### src/rtl/mult_dispatch_pkg.sv
// Shared types for the multiply issue/writeback controller: multiplier opcodes,
// funct3 and signed-mode encodings, FSM states and the funct3 decode helper.
package mult_pkg;

  localparam int MUL_OP_WIDTH = 3;

  typedef enum logic [MUL_OP_WIDTH-1:0] {
    MUL_MAC32 = 3'b000,
    MUL_H     = 3'b110
  } mul_opcode_e;

  localparam logic [1:0] F3_MUL    = 2'b00;
  localparam logic [1:0] F3_MULH   = 2'b01;
  localparam logic [1:0] F3_MULHSU = 2'b10;
  localparam logic [1:0] F3_MULHU  = 2'b11;

  // bit 0 marks op_a signed, bit 1 marks op_b signed
  localparam logic [1:0] SM_SS = 2'b11;
  localparam logic [1:0] SM_SU = 2'b01;
  localparam logic [1:0] SM_UU = 2'b00;

  typedef enum logic [1:0] {
    ST_IDLE  = 2'd0,
    ST_ISSUE = 2'd1,
    ST_RESP  = 2'd2
  } md_state_e;

  typedef struct packed {
    mul_opcode_e op;
    logic [1:0]  sm;
  } mul_ctrl_t;

  function automatic mul_ctrl_t decode_funct3(input logic [1:0] f3);
    mul_ctrl_t c;
    c.op = MUL_H;
    c.sm = SM_UU;
    case (f3)
      F3_MUL:    begin c.op = MUL_MAC32; c.sm = SM_UU; end
      F3_MULH:   begin c.op = MUL_H;     c.sm = SM_SS; end
      F3_MULHSU: begin c.op = MUL_H;     c.sm = SM_SU; end
      default:   begin c.op = MUL_H;     c.sm = SM_UU; end
    endcase
    return c;
  endfunction

endpackage

### src/rtl/mult_dispatch.sv
// Issue/writeback controller between the ID-stage decoder and the integer
// multiplier: latches one multiply, holds it on the multiplier, hands the result on.
//
// state    | meaning
// ST_IDLE  | waiting for a decoded multiply (dec_ready_o = !kill_i)
// ST_ISSUE | operands held, mult_en_o high, watchdog running
// ST_RESP  | result presented to writeback until wb_ready_i or kill_i
module mult_dispatch
  import mult_pkg::*;
#(
  parameter int TIMEOUT_CYCLES = 16,
  parameter int DW             = 32
) (
  input  logic          clk,
  input  logic          rst_n,
  input  logic          dec_valid_i,
  output logic          dec_ready_o,
  input  logic [1:0]    dec_funct3_i,
  input  logic [DW-1:0] dec_op_a_i,
  input  logic [DW-1:0] dec_op_b_i,
  input  logic [4:0]    dec_rd_i,
  input  logic          kill_i,
  output logic          mult_en_o,
  output logic [2:0]    mult_operator_o,
  output logic [1:0]    mult_signed_o,
  output logic [DW-1:0] mult_op_a_o,
  output logic [DW-1:0] mult_op_b_o,
  output logic          mult_ex_ready_o,
  input  logic [DW-1:0] mult_result_i,
  input  logic          mult_ready_i,
  output logic          wb_valid_o,
  input  logic          wb_ready_i,
  output logic [4:0]    wb_rd_o,
  output logic [DW-1:0] wb_data_o,
  output logic          err_timeout_o
);

  localparam int CW = $clog2(TIMEOUT_CYCLES + 1);

  md_state_e     state;
  mul_ctrl_t     ctrl_q;
  logic [4:0]    rd_q;
  logic [CW-1:0] wd_cnt;
  logic          killed;
  logic          idle_q;
  logic          accept;
  logic          wd_expire;

  // idle_q mirrors ST_IDLE but is 0 in reset so dec_ready_o is low then too
  assign dec_ready_o     = idle_q & ~kill_i;
  assign accept          = dec_valid_i & dec_ready_o;
  assign mult_ex_ready_o = (state == ST_ISSUE) & mult_ready_i;
  assign wd_expire       = (wd_cnt == CW'(TIMEOUT_CYCLES - 1));
  assign mult_operator_o = ctrl_q.op;
  assign mult_signed_o   = ctrl_q.sm;

  always_ff @(posedge clk or negedge rst_n) begin
    if (!rst_n) begin
      state         <= ST_IDLE;
      idle_q        <= 1'b0;
      ctrl_q        <= '0;
      rd_q          <= '0;
      wd_cnt        <= '0;
      killed        <= 1'b0;
      mult_en_o     <= 1'b0;
      mult_op_a_o   <= '0;
      mult_op_b_o   <= '0;
      wb_valid_o    <= 1'b0;
      wb_rd_o       <= '0;
      wb_data_o     <= '0;
      err_timeout_o <= 1'b0;
    end else begin
      case (state)
        ST_IDLE: begin
          idle_q <= 1'b1;
          killed <= 1'b0;
          if (accept) begin
            mult_op_a_o <= dec_op_a_i;
            mult_op_b_o <= dec_op_b_i;
            ctrl_q      <= decode_funct3(dec_funct3_i);
            rd_q        <= dec_rd_i;
            wd_cnt      <= '0;
            mult_en_o   <= 1'b1;
            idle_q      <= 1'b0;
            state       <= ST_ISSUE;
          end
        end

        ST_ISSUE: begin
          if (mult_ready_i) begin
            mult_en_o <= 1'b0;
            wb_data_o <= mult_result_i;
            wb_rd_o   <= rd_q;
            // a kill seen in any ISSUE cycle, including this one, drops the result
            if (killed || kill_i) begin
              killed <= 1'b0;
              idle_q <= 1'b1;
              state  <= ST_IDLE;
            end else begin
              wb_valid_o <= 1'b1;
              state      <= ST_RESP;
            end
          end else if (wd_expire) begin
            err_timeout_o <= 1'b1;
            mult_en_o     <= 1'b0;
            killed        <= 1'b0;
            idle_q        <= 1'b1;
            state         <= ST_IDLE;
          end else begin
            wd_cnt <= wd_cnt + CW'(1);
            if (kill_i) killed <= 1'b1;
          end
        end

        ST_RESP: begin
          if (kill_i || wb_ready_i) begin
            wb_valid_o <= 1'b0;
            idle_q     <= 1'b1;
            state      <= ST_IDLE;
          end
        end

        default: begin
          mult_en_o  <= 1'b0;
          wb_valid_o <= 1'b0;
          killed     <= 1'b0;
          idle_q     <= 1'b1;
          state      <= ST_IDLE;
        end
      endcase
    end
  end

endmodule
### config.mk
export PLATFORM = asap7
export DESIGN_NAME = mult_dispatch
export DESIGN_NICKNAME = d
export VERILOG_FILES = /design/src/rtl/mult_dispatch_pkg.sv /design/src/rtl/mult_dispatch.sv
export SDC_FILE = /design/constraint.sdc
export NUM_CORES = 1
export LEC_CHECK = 0
export BUFFER_PORTS_ARGS = -buffer_cell BUFx4_ASAP7_75t_R
export CAP_MARGIN = 20
export CORE_MARGIN = 1.2
export CORE_UTILIZATION = 53
export CORNER = BC
export DETAILED_ROUTE_END_ITERATION = 10
export GPL_TIMING_DRIVEN = 0
export PLACE_DENSITY_LB_ADDON = 0.1
export SLEW_MARGIN = 20
export SYNTH_ARGS = -nofsm -noshare
export SYNTH_HDL_FRONTEND = slang
export SYNTH_SLANG_ARGS = --single-unit
### constraint.sdc
# times in ps, capacitances in fF
create_clock -name clk -period 440 [get_ports clk]
set_input_delay 110 -clock clk [delete_from_list [all_inputs] [get_ports clk]]
set_output_delay 110 -clock clk [all_outputs]
set_load 1 [all_outputs]
==> results of run 1 <==
## layer usage
metal | wire, um | share of wire, %
M7 | 0 | 0
M6 | 0 | 0
M5 | 146 | 8.2
M4 | 199 | 11
M3 | 839 | 47
M2 | 603 | 34
## kinds of logic after synthesis
| kind of cell | share of synthesized area, % |
|---|---|
| buf+inv | 9.835 |
| xor+xnor | 0.2085 |
| flops | 59.62 |
| compound gates | 15.08 |
| simple gates | 15.14 |
| other cells | 0.1137 |
## cell type report
type / instances / area (sq um)
Buffer: 26 / 2.216
Clock buffer: 27 / 5.045
Clock inverter: 4 / 0.3208
Fill cell: 686 / 29.41
Inverter: 121 / 5.351
Multi-Input combinational cell: 259 / 23.42
Sequential cell: 121 / 45.87
Tap cell: 88 / 2.566
Tie cell: 122 / 5.336
Timing Repair Buffer: 220 / 22.89
## sequential cells by signal, summed over array words and instances (netlist names)
name and cells:
killed 1, wd_cnt 5, mult_op_b_o 32, wb_valid_o 1, err_timeout_o 1, wb_data_o 32, mult_op_a_o 32, mult_operator_o 1
mult_signed_o 2, rd_q 5, wb_rd_o 5, idle_q 1, mult_en_o 1, state 2
## through the flow
stage / utilization [%] / area [sq um] / setup slack, ps
after global routing: 79.35 / 113.0 / 79.36
after global placement: 75.13 / 107.0 / 91.39
after detailed placement: 75.13 / 107.0 / 90.62
after floorplan: - / 82.19 / 143.3
after CTS: 78.90 / 112.4 / 89.28
final: 79.35 / 113.0 / 89.67
## worst min path at each step
stage | slack, ps | cells after the start | end
floorplan | 38 | 1 | killed
global placement | 39 | 1 | killed
detailed placement | 41 | 1 | killed
CTS | 41 | 1 | wb_valid_o
global route | 42 | 1 | killed
finish | 41 | 1 | killed
## cells in the mapped netlist (2+ instances only)
master / n
AND3x1: 2
OR5x1: 2
INVx1: 118
NAND2x1: 7
BUFx2: 16
BUFx3: 6
INVx2: 2
AO21x1: 106
OR3x1: 6
AND2x2: 100
DFFASRHQNx1: 121
NOR2x1: 7
OA21x2: 12
OAI21x1: 2
OR4x1: 4
BUFx4f: 2
OA211x2: 3
BUFx6f: 2
## report_power, final
group          switching (mW)  leakage, nW  internal, mW
logic                   0.260         39.1         0.394
clock network           0.165         4.94         0.319
registers              0.0568         13.8         0.587
==> flow_summary.ini, run 1 <==
[worst_setup_path]
cp-end-kind = primary output
slowest_delay_ps = 58
worstSetupPathType = reg -> out
path_buf_inv = 4
reg2reg_to = wb_data_o[27]
worstPathCellList = INVx2 > OR3x2 > INVx2 > BUFx2 > BUFx4
worstSetupEndpoint = mult_ex_ready_o
cp_num_cells = 5
cp.arrival_ps = 240
r2r_slack_ps = 241
start_kind = register
path_delay_family = buffers and inverters
path_common_cell = INVx2
worstPathRequired_ps = 330
worstReg2RegStart = state[1]
cpMaxStageDelayCell = DFFASRHQNx1
crit_fanout = 10
worstRegToRegCells = 6
crit_start = state[1]

[floorplanning]
start_util_pct = 54.02
die-area_sq_um = 208.7
core_sq_um = 142.4
fp-row-count = 44
io_pins = 220
dieWidth_um = 14.45
die_y_um = 14.45

[drt]
dr.pass1.iters = 3
wl_per_cell_um = 1.812
detail-route-antenna-nets = 0
drc = 0
drtIter0Drc = 139
vias = 5864
via_per_inst = 5.935
wl_mm = 1.790

[logic_synthesis]
synthesis.area_sq_um = 76.94
ys_seq_elements = 121
netlist_instances = 529
synth.top_cell.area_share_pct = 59.62
synth_cell_type_count = 29
synth_top_area_cell = DFFASRHQNx1
synthArstFlopShare_pct = 100.0
syn_area_per_cell_sq_um = 0.1454
synth_top_cells_by_area = DFFASRHQNx1 (60%), AO21x1 (12%), AND2x2 (11%)
ys.flop_type = DFFASRHQNx1
yosysWarningCount = 1
yosysSeqAreaShare_pct = 59.62

[sta]
min_period_ps = 350.3
setup_tns_ps = 0
min_period_over_period_pct = 79.62
setup_viol_count_final = 0
rsz0062_at_grt = false
timing.fmax_mhz = 2854
max-slew-margin-rel_pct = 67.44
worst_pin_slew_ps = 104.2
hold_viol_final = 0
fin_skew_ps = 2.922
slew_violations = 0
whs_ps = 41.02

[min_path]
hp-start = killed
hp-class = reg -> reg

[final_layout]
drive_above_1_share_pct = 44.33
layout_commonest_cell = BUFx4
num_antenna_cells = 0
fin_cells = 988
syn_to_final_growth_pct = 46.88
layout.nets = 997
final_cell_mix = BUFx4 (219), DFFASRHQNx1 (121), TIEHIx1 (121)

[place]
dp_hpwl_mm = 1.379
gp_congestion = 0.5694
dpl.cell_count = 955
port_buffers = 218

[clock_tree]
hold_buffers = 0
post-cts-setup-buffers = 0
clkLatencyLatePin_ps = 61
cts_num_sinks = 121
cts_tree = built
clkTransAtPathRegs_ps = 10
cts_root_buf = BUFx4
postCtsResizedCells = 0
clockBufferDepth = 2
numCtsBuffers = 17
htree_levels = 4

[global_route]
m4_usage_pct = 4.585
gr-total-overflow = 0
grt_pass1_wl_mm = 2.802
grt_max_degree = 122
grt_pass1_vias = 5773
gr-max-usage-layer = M2
grtUsageTotal_pct = 10.55
use_m2_pct = 21.98
m3_usage_pct = 20.08

[pwr]
leakagePower_nw = 57.85
peakVddDrop_mv = 4.016
p_total_mw = 1.782
power_density_mw_per_mm2 = 15770

[status]
status = completed

[flow_run]
drv_cap = 0
Power figures use the tool's default switching activity.
==> run 2: changes to the inputs <==
--- a/config.mk
+++ b/config.mk
@@ -8,7 +8,7 @@
 export BUFFER_PORTS_ARGS = -buffer_cell BUFx4_ASAP7_75t_R
 export CAP_MARGIN = 20
 export CORE_MARGIN = 1.2
-export CORE_UTILIZATION = 53
+export CORE_UTILIZATION = 46
 export CORNER = BC
 export DETAILED_ROUTE_END_ITERATION = 10
 export GPL_TIMING_DRIVEN = 0
==> constraint.sdc (replaced) <==
# times in ps, capacitances in fF
create_clock -name clk -period 310 [get_ports clk]
set_input_delay 77.5 -clock clk [delete_from_list [all_inputs] [get_ports clk]]
set_output_delay 77.5 -clock clk [all_outputs]
set_load 1 [all_outputs]
==> run 2 against run 1 <==
Compared with the run above: combinational power grew 42%; first-iteration DRC count down 30%; sequential power grew 41%; global-route usage shrank 1.2 points; utilization is 10 points lower; clock power rose by 36%; largest cell class unchanged.
==> flow_summary.ini, run 2 (synthesis results as in run 1) <==
[drt]
m4_length_um = 227
wl_per_cell_um = 1.803
wl_m2_um = 620
drtIter0Drc = 97
dr.pass1.iters = 2
detail-route-antenna-nets = 0
wl_m3_um = 808
vias = 5887
via_per_inst = 5.911
wl_mm = 1.796
drc = 0

[sta]
rsz0062_at_grt = false
setup_viol_count_final = 0
timing.fmax_mhz = 3472
max-slew-margin-rel_pct = 78.00
hold_viol_final = 0
min_period_over_period_pct = 92.91
min_period_ps = 288.0
slew_violations = 0
worst_pin_slew_ps = 70.41
whs_ps = 23.38
setup_tns_ps = 0
fin_skew_ps = 3.616

[global_route]
grt_pass1_vias = 5659
gr-total-overflow = 0
grt_max_degree = 122
grtUsageTotal_pct = 9.386
grt_pass1_wl_mm = 2.798

[worst_setup_path]
path_buf_inv = 2
path_delay_family = flip-flops
slowest_delay_ps = 54
worstPathRequired_ps = 233
worstPathCellList = OR3x2 > INVx2 > BUFx4
worstSetupPathType = reg -> out
start_kind = register
cpMaxStageDelayCell = DFFASRHQNx1
cp-end-kind = primary output
crit_fanout = 16
cp.arrival_ps = 211

[final_layout]
fillers = 884
layout_commonest_cell = BUFx4
drive_above_1_share_pct = 44.46
layout.nets = 998
syn_to_final_growth_pct = 46.94
fin_cells = 996
final_cell_mix = BUFx4 (219), DFFASRHQNx1 (121), TIEHIx1 (121)
num_antenna_cells = 0
fin_util_pct = 69.32
top_regs = mult_op_a_o: 32 flops, mult_op_b_o: 32 flops, wb_data_o: 32 flops

[floorplanning]
die-area_sq_um = 235.1
io_pins = 220
fp-row-count = 47
start_util_pct = 47.18
dieWidth_um = 15.33
core_sq_um = 163.1
die_y_um = 15.33

[place]
dp_hpwl_mm = 1.382
gp_congestion = 0.5545
port_buffers = 218
dpl.cell_count = 961

[pwr]
p_total_mw = 2.498
power_density_mw_per_mm2 = 22090
leakagePower_nw = 57.75
peakVddDrop_mv = 5.827

[flow_run]
drv_cap = 0

[clock_tree]
clkLatencyLatePin_ps = 61
htree_levels = 4
clockBufferDepth = 2
numCtsBuffers = 17
postCtsResizedCells = 0
cts_root_buf = BUFx4
cts_tree = built
clkTransAtPathRegs_ps = 11
hold_buffers = 0
cts_num_sinks = 121

[status]
status = completed

[min_path]
hp-class = in -> async
run 2: changes by cell type in the layout (fill, tap and decap cells not counted), sizes merged:
| cell | delta |
|---|---|
| INV | +6 |
| BUF | -4 |
run 2: final cells by class:
| class | instances | area, sq um | area share (%) |
|---|---|---|---|
| tie cells | 122 | 5.336 | 4.720 |
| well taps | 94 | 2.741 | 2.425 |
| flip-flops and latches | 121 | 45.87 | 40.57 |
| multi-input cells | 259 | 23.42 | 20.71 |
| inverters | 121 | 5.351 | 4.733 |
| clock buffers | 22 | 4.359 | 3.856 |
| repair buffers | 222 | 23.07 | 20.40 |
| clock inverters | 10 | 0.7727 | 0.6835 |
| plain buffers | 25 | 2.143 | 1.896 |
run 2: path summary, 6_finish.rpt:
check / from / end / slack (ps) / cells after the start
max in group asynchronous: rst_n / wb_rd_o[0] / 220 / 2
max reg2reg: state[0] / wb_data_o[21] / 111 / 5
min: rst_n / mult_op_a_o[5] / 23 / 1
min in group clk: dec_rd_i[4] / rd_q[4] / 35 / 2
max: state[0] / mult_ex_ready_o / 22 / 3
min reg2reg: killed / killed / 40 / 1
run 2: what timing repair did:
| action | 4_1_cts | 5_1_grt |
|---|---|---|
| endpoints found under the setup margin | 1 | 1 |
| gates cloned | 0 | 0 |
| setup buffers | 1 | 1 |
run 2: per-stage QoR:
step	setup slack, ps	area, sq um
floorplan	78.33	82.19
global placement	25.79	107.2
detailed placement	25.38	107.2
CTS	2.361	112.4
global route	11.21	113.1
finish	21.98	113.1
run 2: per-layer routing:
layer | track usage [%] | part of all wire, % | up-vias
M1 | - | - | 2209
M2 | 20.18 | 35 | 3092
M3 | 17.55 | 45 | 449
M4 | 4.430 | 13 | 137
M5 | 4.389 | 7.8 | 0
M6 | 0 | 0 | 0
M7 | 0 | 0 | -
run 2: worst reg2reg max path: stages (launching register included):
cell         delay (ps)
DFFASRHQNx1          54
OR3x2                38
INVx2                27
BUFx2                32
AND2x2               21
AO21x1               12
run 2: power breakdown:
part | total [mW] | switching [mW] | internal, mW
clock network | 0.657 | 0.251 | 0.407
registers | 0.911 | 0.0784 | 0.833
logic | 0.929 | 0.369 | 0.560
total | 2.50 | 0.698 | 1.80
==> run 3: changes to the inputs <==
--- a/config.mk
+++ b/config.mk
@@ -12,7 +12,7 @@
 export CORNER = BC
 export DETAILED_ROUTE_END_ITERATION = 10
 export GPL_TIMING_DRIVEN = 0
-export PLACE_DENSITY_LB_ADDON = 0.1
+export PLACE_DENSITY_LB_ADDON = 0.3
 export SLEW_MARGIN = 20
 export SYNTH_ARGS = -nofsm -noshare
 export SYNTH_HDL_FRONTEND = slang
==> constraint.sdc (replaced) <==
# times in ps, capacitances in fF
create_clock -name clk -period 310 [get_ports clk]
set_input_delay 31 -clock clk [delete_from_list [all_inputs] [get_ports clk]]
set_output_delay 31 -clock clk [all_outputs]
set_load 1 [all_outputs]
==> run 3 against run 2 <==
Compared with the run above: global-route usage is 0.68 points higher; sequential share of layout area fell by 2.8 points; non-clock buffer count rose by 112; largest cell class unchanged; critical endpoint unchanged; highest routed layer unchanged; routed wire length is 6.9% higher; sequential power about the same; die area is the same; critical path depth grew 2; clock power grew 2%; utilization is 5.1 points higher.
==> flow_summary.ini, run 3 (synthesis results as in run 1) <==
[final_layout]
top_regs = mult_op_a_o: 32 flops, mult_op_b_o: 32 flops, wb_data_o: 32 flops
final_cell_mix = BUFx4 (219), BUFx2 (129), DFFASRHQNx1 (121), TIEHIx1 (121), INVx1 (118)
multi_input_area_sq_um = 23.42
syn_to_final_growth_pct = 57.68
layout_commonest_cell = BUFx4
fillers = 786
num_antenna_cells = 0
drive_above_1_share_pct = 50.59
seq_area_sq_um = 45.87
layout.nets = 1110

[global_route]
grt_pass1_wl_mm = 2.990
grt_pass1_vias = 6287
grt_max_degree = 122
gr-total-overflow = 0
grtUsageTotal_pct = 10.07

[worst_setup_path]
cp-end-kind = primary output
worstPathRequired_ps = 279
crit_start = state[1]
worstReg2RegStart = state[1]
start_kind = register
worstSetupPathType = reg -> out
r2r_slack_ps = 111
reg2reg_to = wb_data_o[21]
crit_fanout = 10
worstRegToRegCells = 6
cp.arrival_ps = 241

[place]
gp_congestion = 0.5681
port_buffers = 218
dp_hpwl_mm = 1.409

[sta]
timing.fmax_mhz = 3675
setup_viol_count_final = 0
hold_viol_final = 0
rsz0062_at_grt = false
slew_violations = 0
worst_pin_slew_ps = 106.7
fin_skew_ps = 3.123
setup_tns_ps = 0
max-slew-margin-rel_pct = 66.66
min_period_over_period_pct = 87.78
min_period_ps = 272.1

[min_path]
hp-class = in -> reg
min_to = mult_signed_o[1]
hold_depth = 4
hp-start = dec_funct3_i[1]

[pwr]
p_sw_share_pct = 27.93
power_frac_seq_pct = 35.9
pwr-share-comb_pct = 37.8
leakagePower_nw = 62.68
pwr-share-clk_pct = 26.4
power_density_mw_per_mm2 = 21000
peakVddDrop_mv = 6.113
p_total_mw = 2.547
p_sw_uw = 711.6
p_int_mw = 1.836

[drt]
m4_length_um = 211
detail-route-antenna-nets = 0
wl_per_cell_um = 1.733
dr.pass1.iters = 2
vias = 6301
wl_m3_um = 987
drc = 0
wl_mm = 1.920
wl_m2_um = 607
via_per_inst = 5.687
drtIter0Drc = 79

[clock_tree]
numCtsBuffers = 17
clockBufferDepth = 2
clkTransAtPathRegs_ps = 11
postCtsResizedCells = 0
clkLatencyLatePin_ps = 61
cts_tree = built
htree_levels = 4
cts_root_buf = BUFx4
cts_num_sinks = 121

[floorplanning]
dieWidth_um = 15.33
die_y_um = 15.33
io_pins = 220
core_sq_um = 163.1
die-area_sq_um = 235.1
start_util_pct = 47.18
fp-row-count = 47

[status]
status = completed

[flow_run]
drv_cap = 0
run 3: cell count changes in the layout (fill, tap and decap cells not counted):
cell	previous run	this run
INVx3	9	6
INVx4	1	3
BUFx2	15	129
BUFx3	8	6
BUFx8	3	4
run 3: per-layer routing:
| layer | vias to the layer above | track usage [%] | share of wire (%) |
|---|---|---|---|
| M7 | - | 0 | 0 |
| M6 | 0 | 0 | 0 |
| M5 | 0 | 4.122 | 5.9 |
| M4 | 155 | 4.345 | 11 |
| M3 | 456 | 21.41 | 51 |
| M2 | 3257 | 19.37 | 32 |
| M1 | 2433 | - | - |
run 3: worst max path at each step:
stage,depth (start not counted),endpoint,slack [ps]
floorplan,6,wb_data_o[10],134
global placement,5,mult_ex_ready_o,103
detailed placement,5,mult_ex_ready_o,102
CTS,5,mult_ex_ready_o,36
global route,5,mult_ex_ready_o,27
finish,5,mult_ex_ready_o,38
run 3: cell type report:
type	instances	share of cell area (%)
tie cells	122	4.399
flip-flops and latches	121	37.81
clock buffers	23	3.738
clock inverters	9	0.6009
plain buffers	26	1.827
well taps	94	2.259
repair buffers	333	25.66
multi-input cells	259	19.30
inverters	121	4.411
run 3: worst max-delay path, cell delays in order, from the launching register on:
cell and delay [ps]:
DFFASRHQNx1 58, INVx2 16, OR3x2 34, INVx2 16, BUFx2 28, BUFx4 25
run 3: power by group through the flow:
stage | combinational, mW | clock [mW] | sequential [mW]
global placement | 0.915 | 0 | 0.923
detailed placement | 0.925 | 0 | 0.926
global route | 1.01 | 0.696 | 0.925
finish | 0.962 | 0.671 | 0.914
CTS | 0.959 | 0.679 | 0.916
floorplan | 0.458 | 0 | 0.914
run 3: timing repair:
action                    in CTS  in global routing
setup buffers                  0                  0
hold buffers                  98                 15
hold endpoints to repair      93                 42
run 3: through the flow:
stage          util [%]  std cells  worst slack [ps]  area, sq um  hold WS [ps]
6_report          74.39       1108             37.89        121.3         3.863
5_1_grt           74.39       1108             27.08        121.3         1.531
4_1_cts           73.32       1091             36.16        119.6     0.0003539
3_5_place_dp      65.72        961             102.1        107.2         40.32
3_3_place_gp      65.72        961             102.5        107.2         39.43
2_1_floorplan         -        649             134.4        82.19         14.10
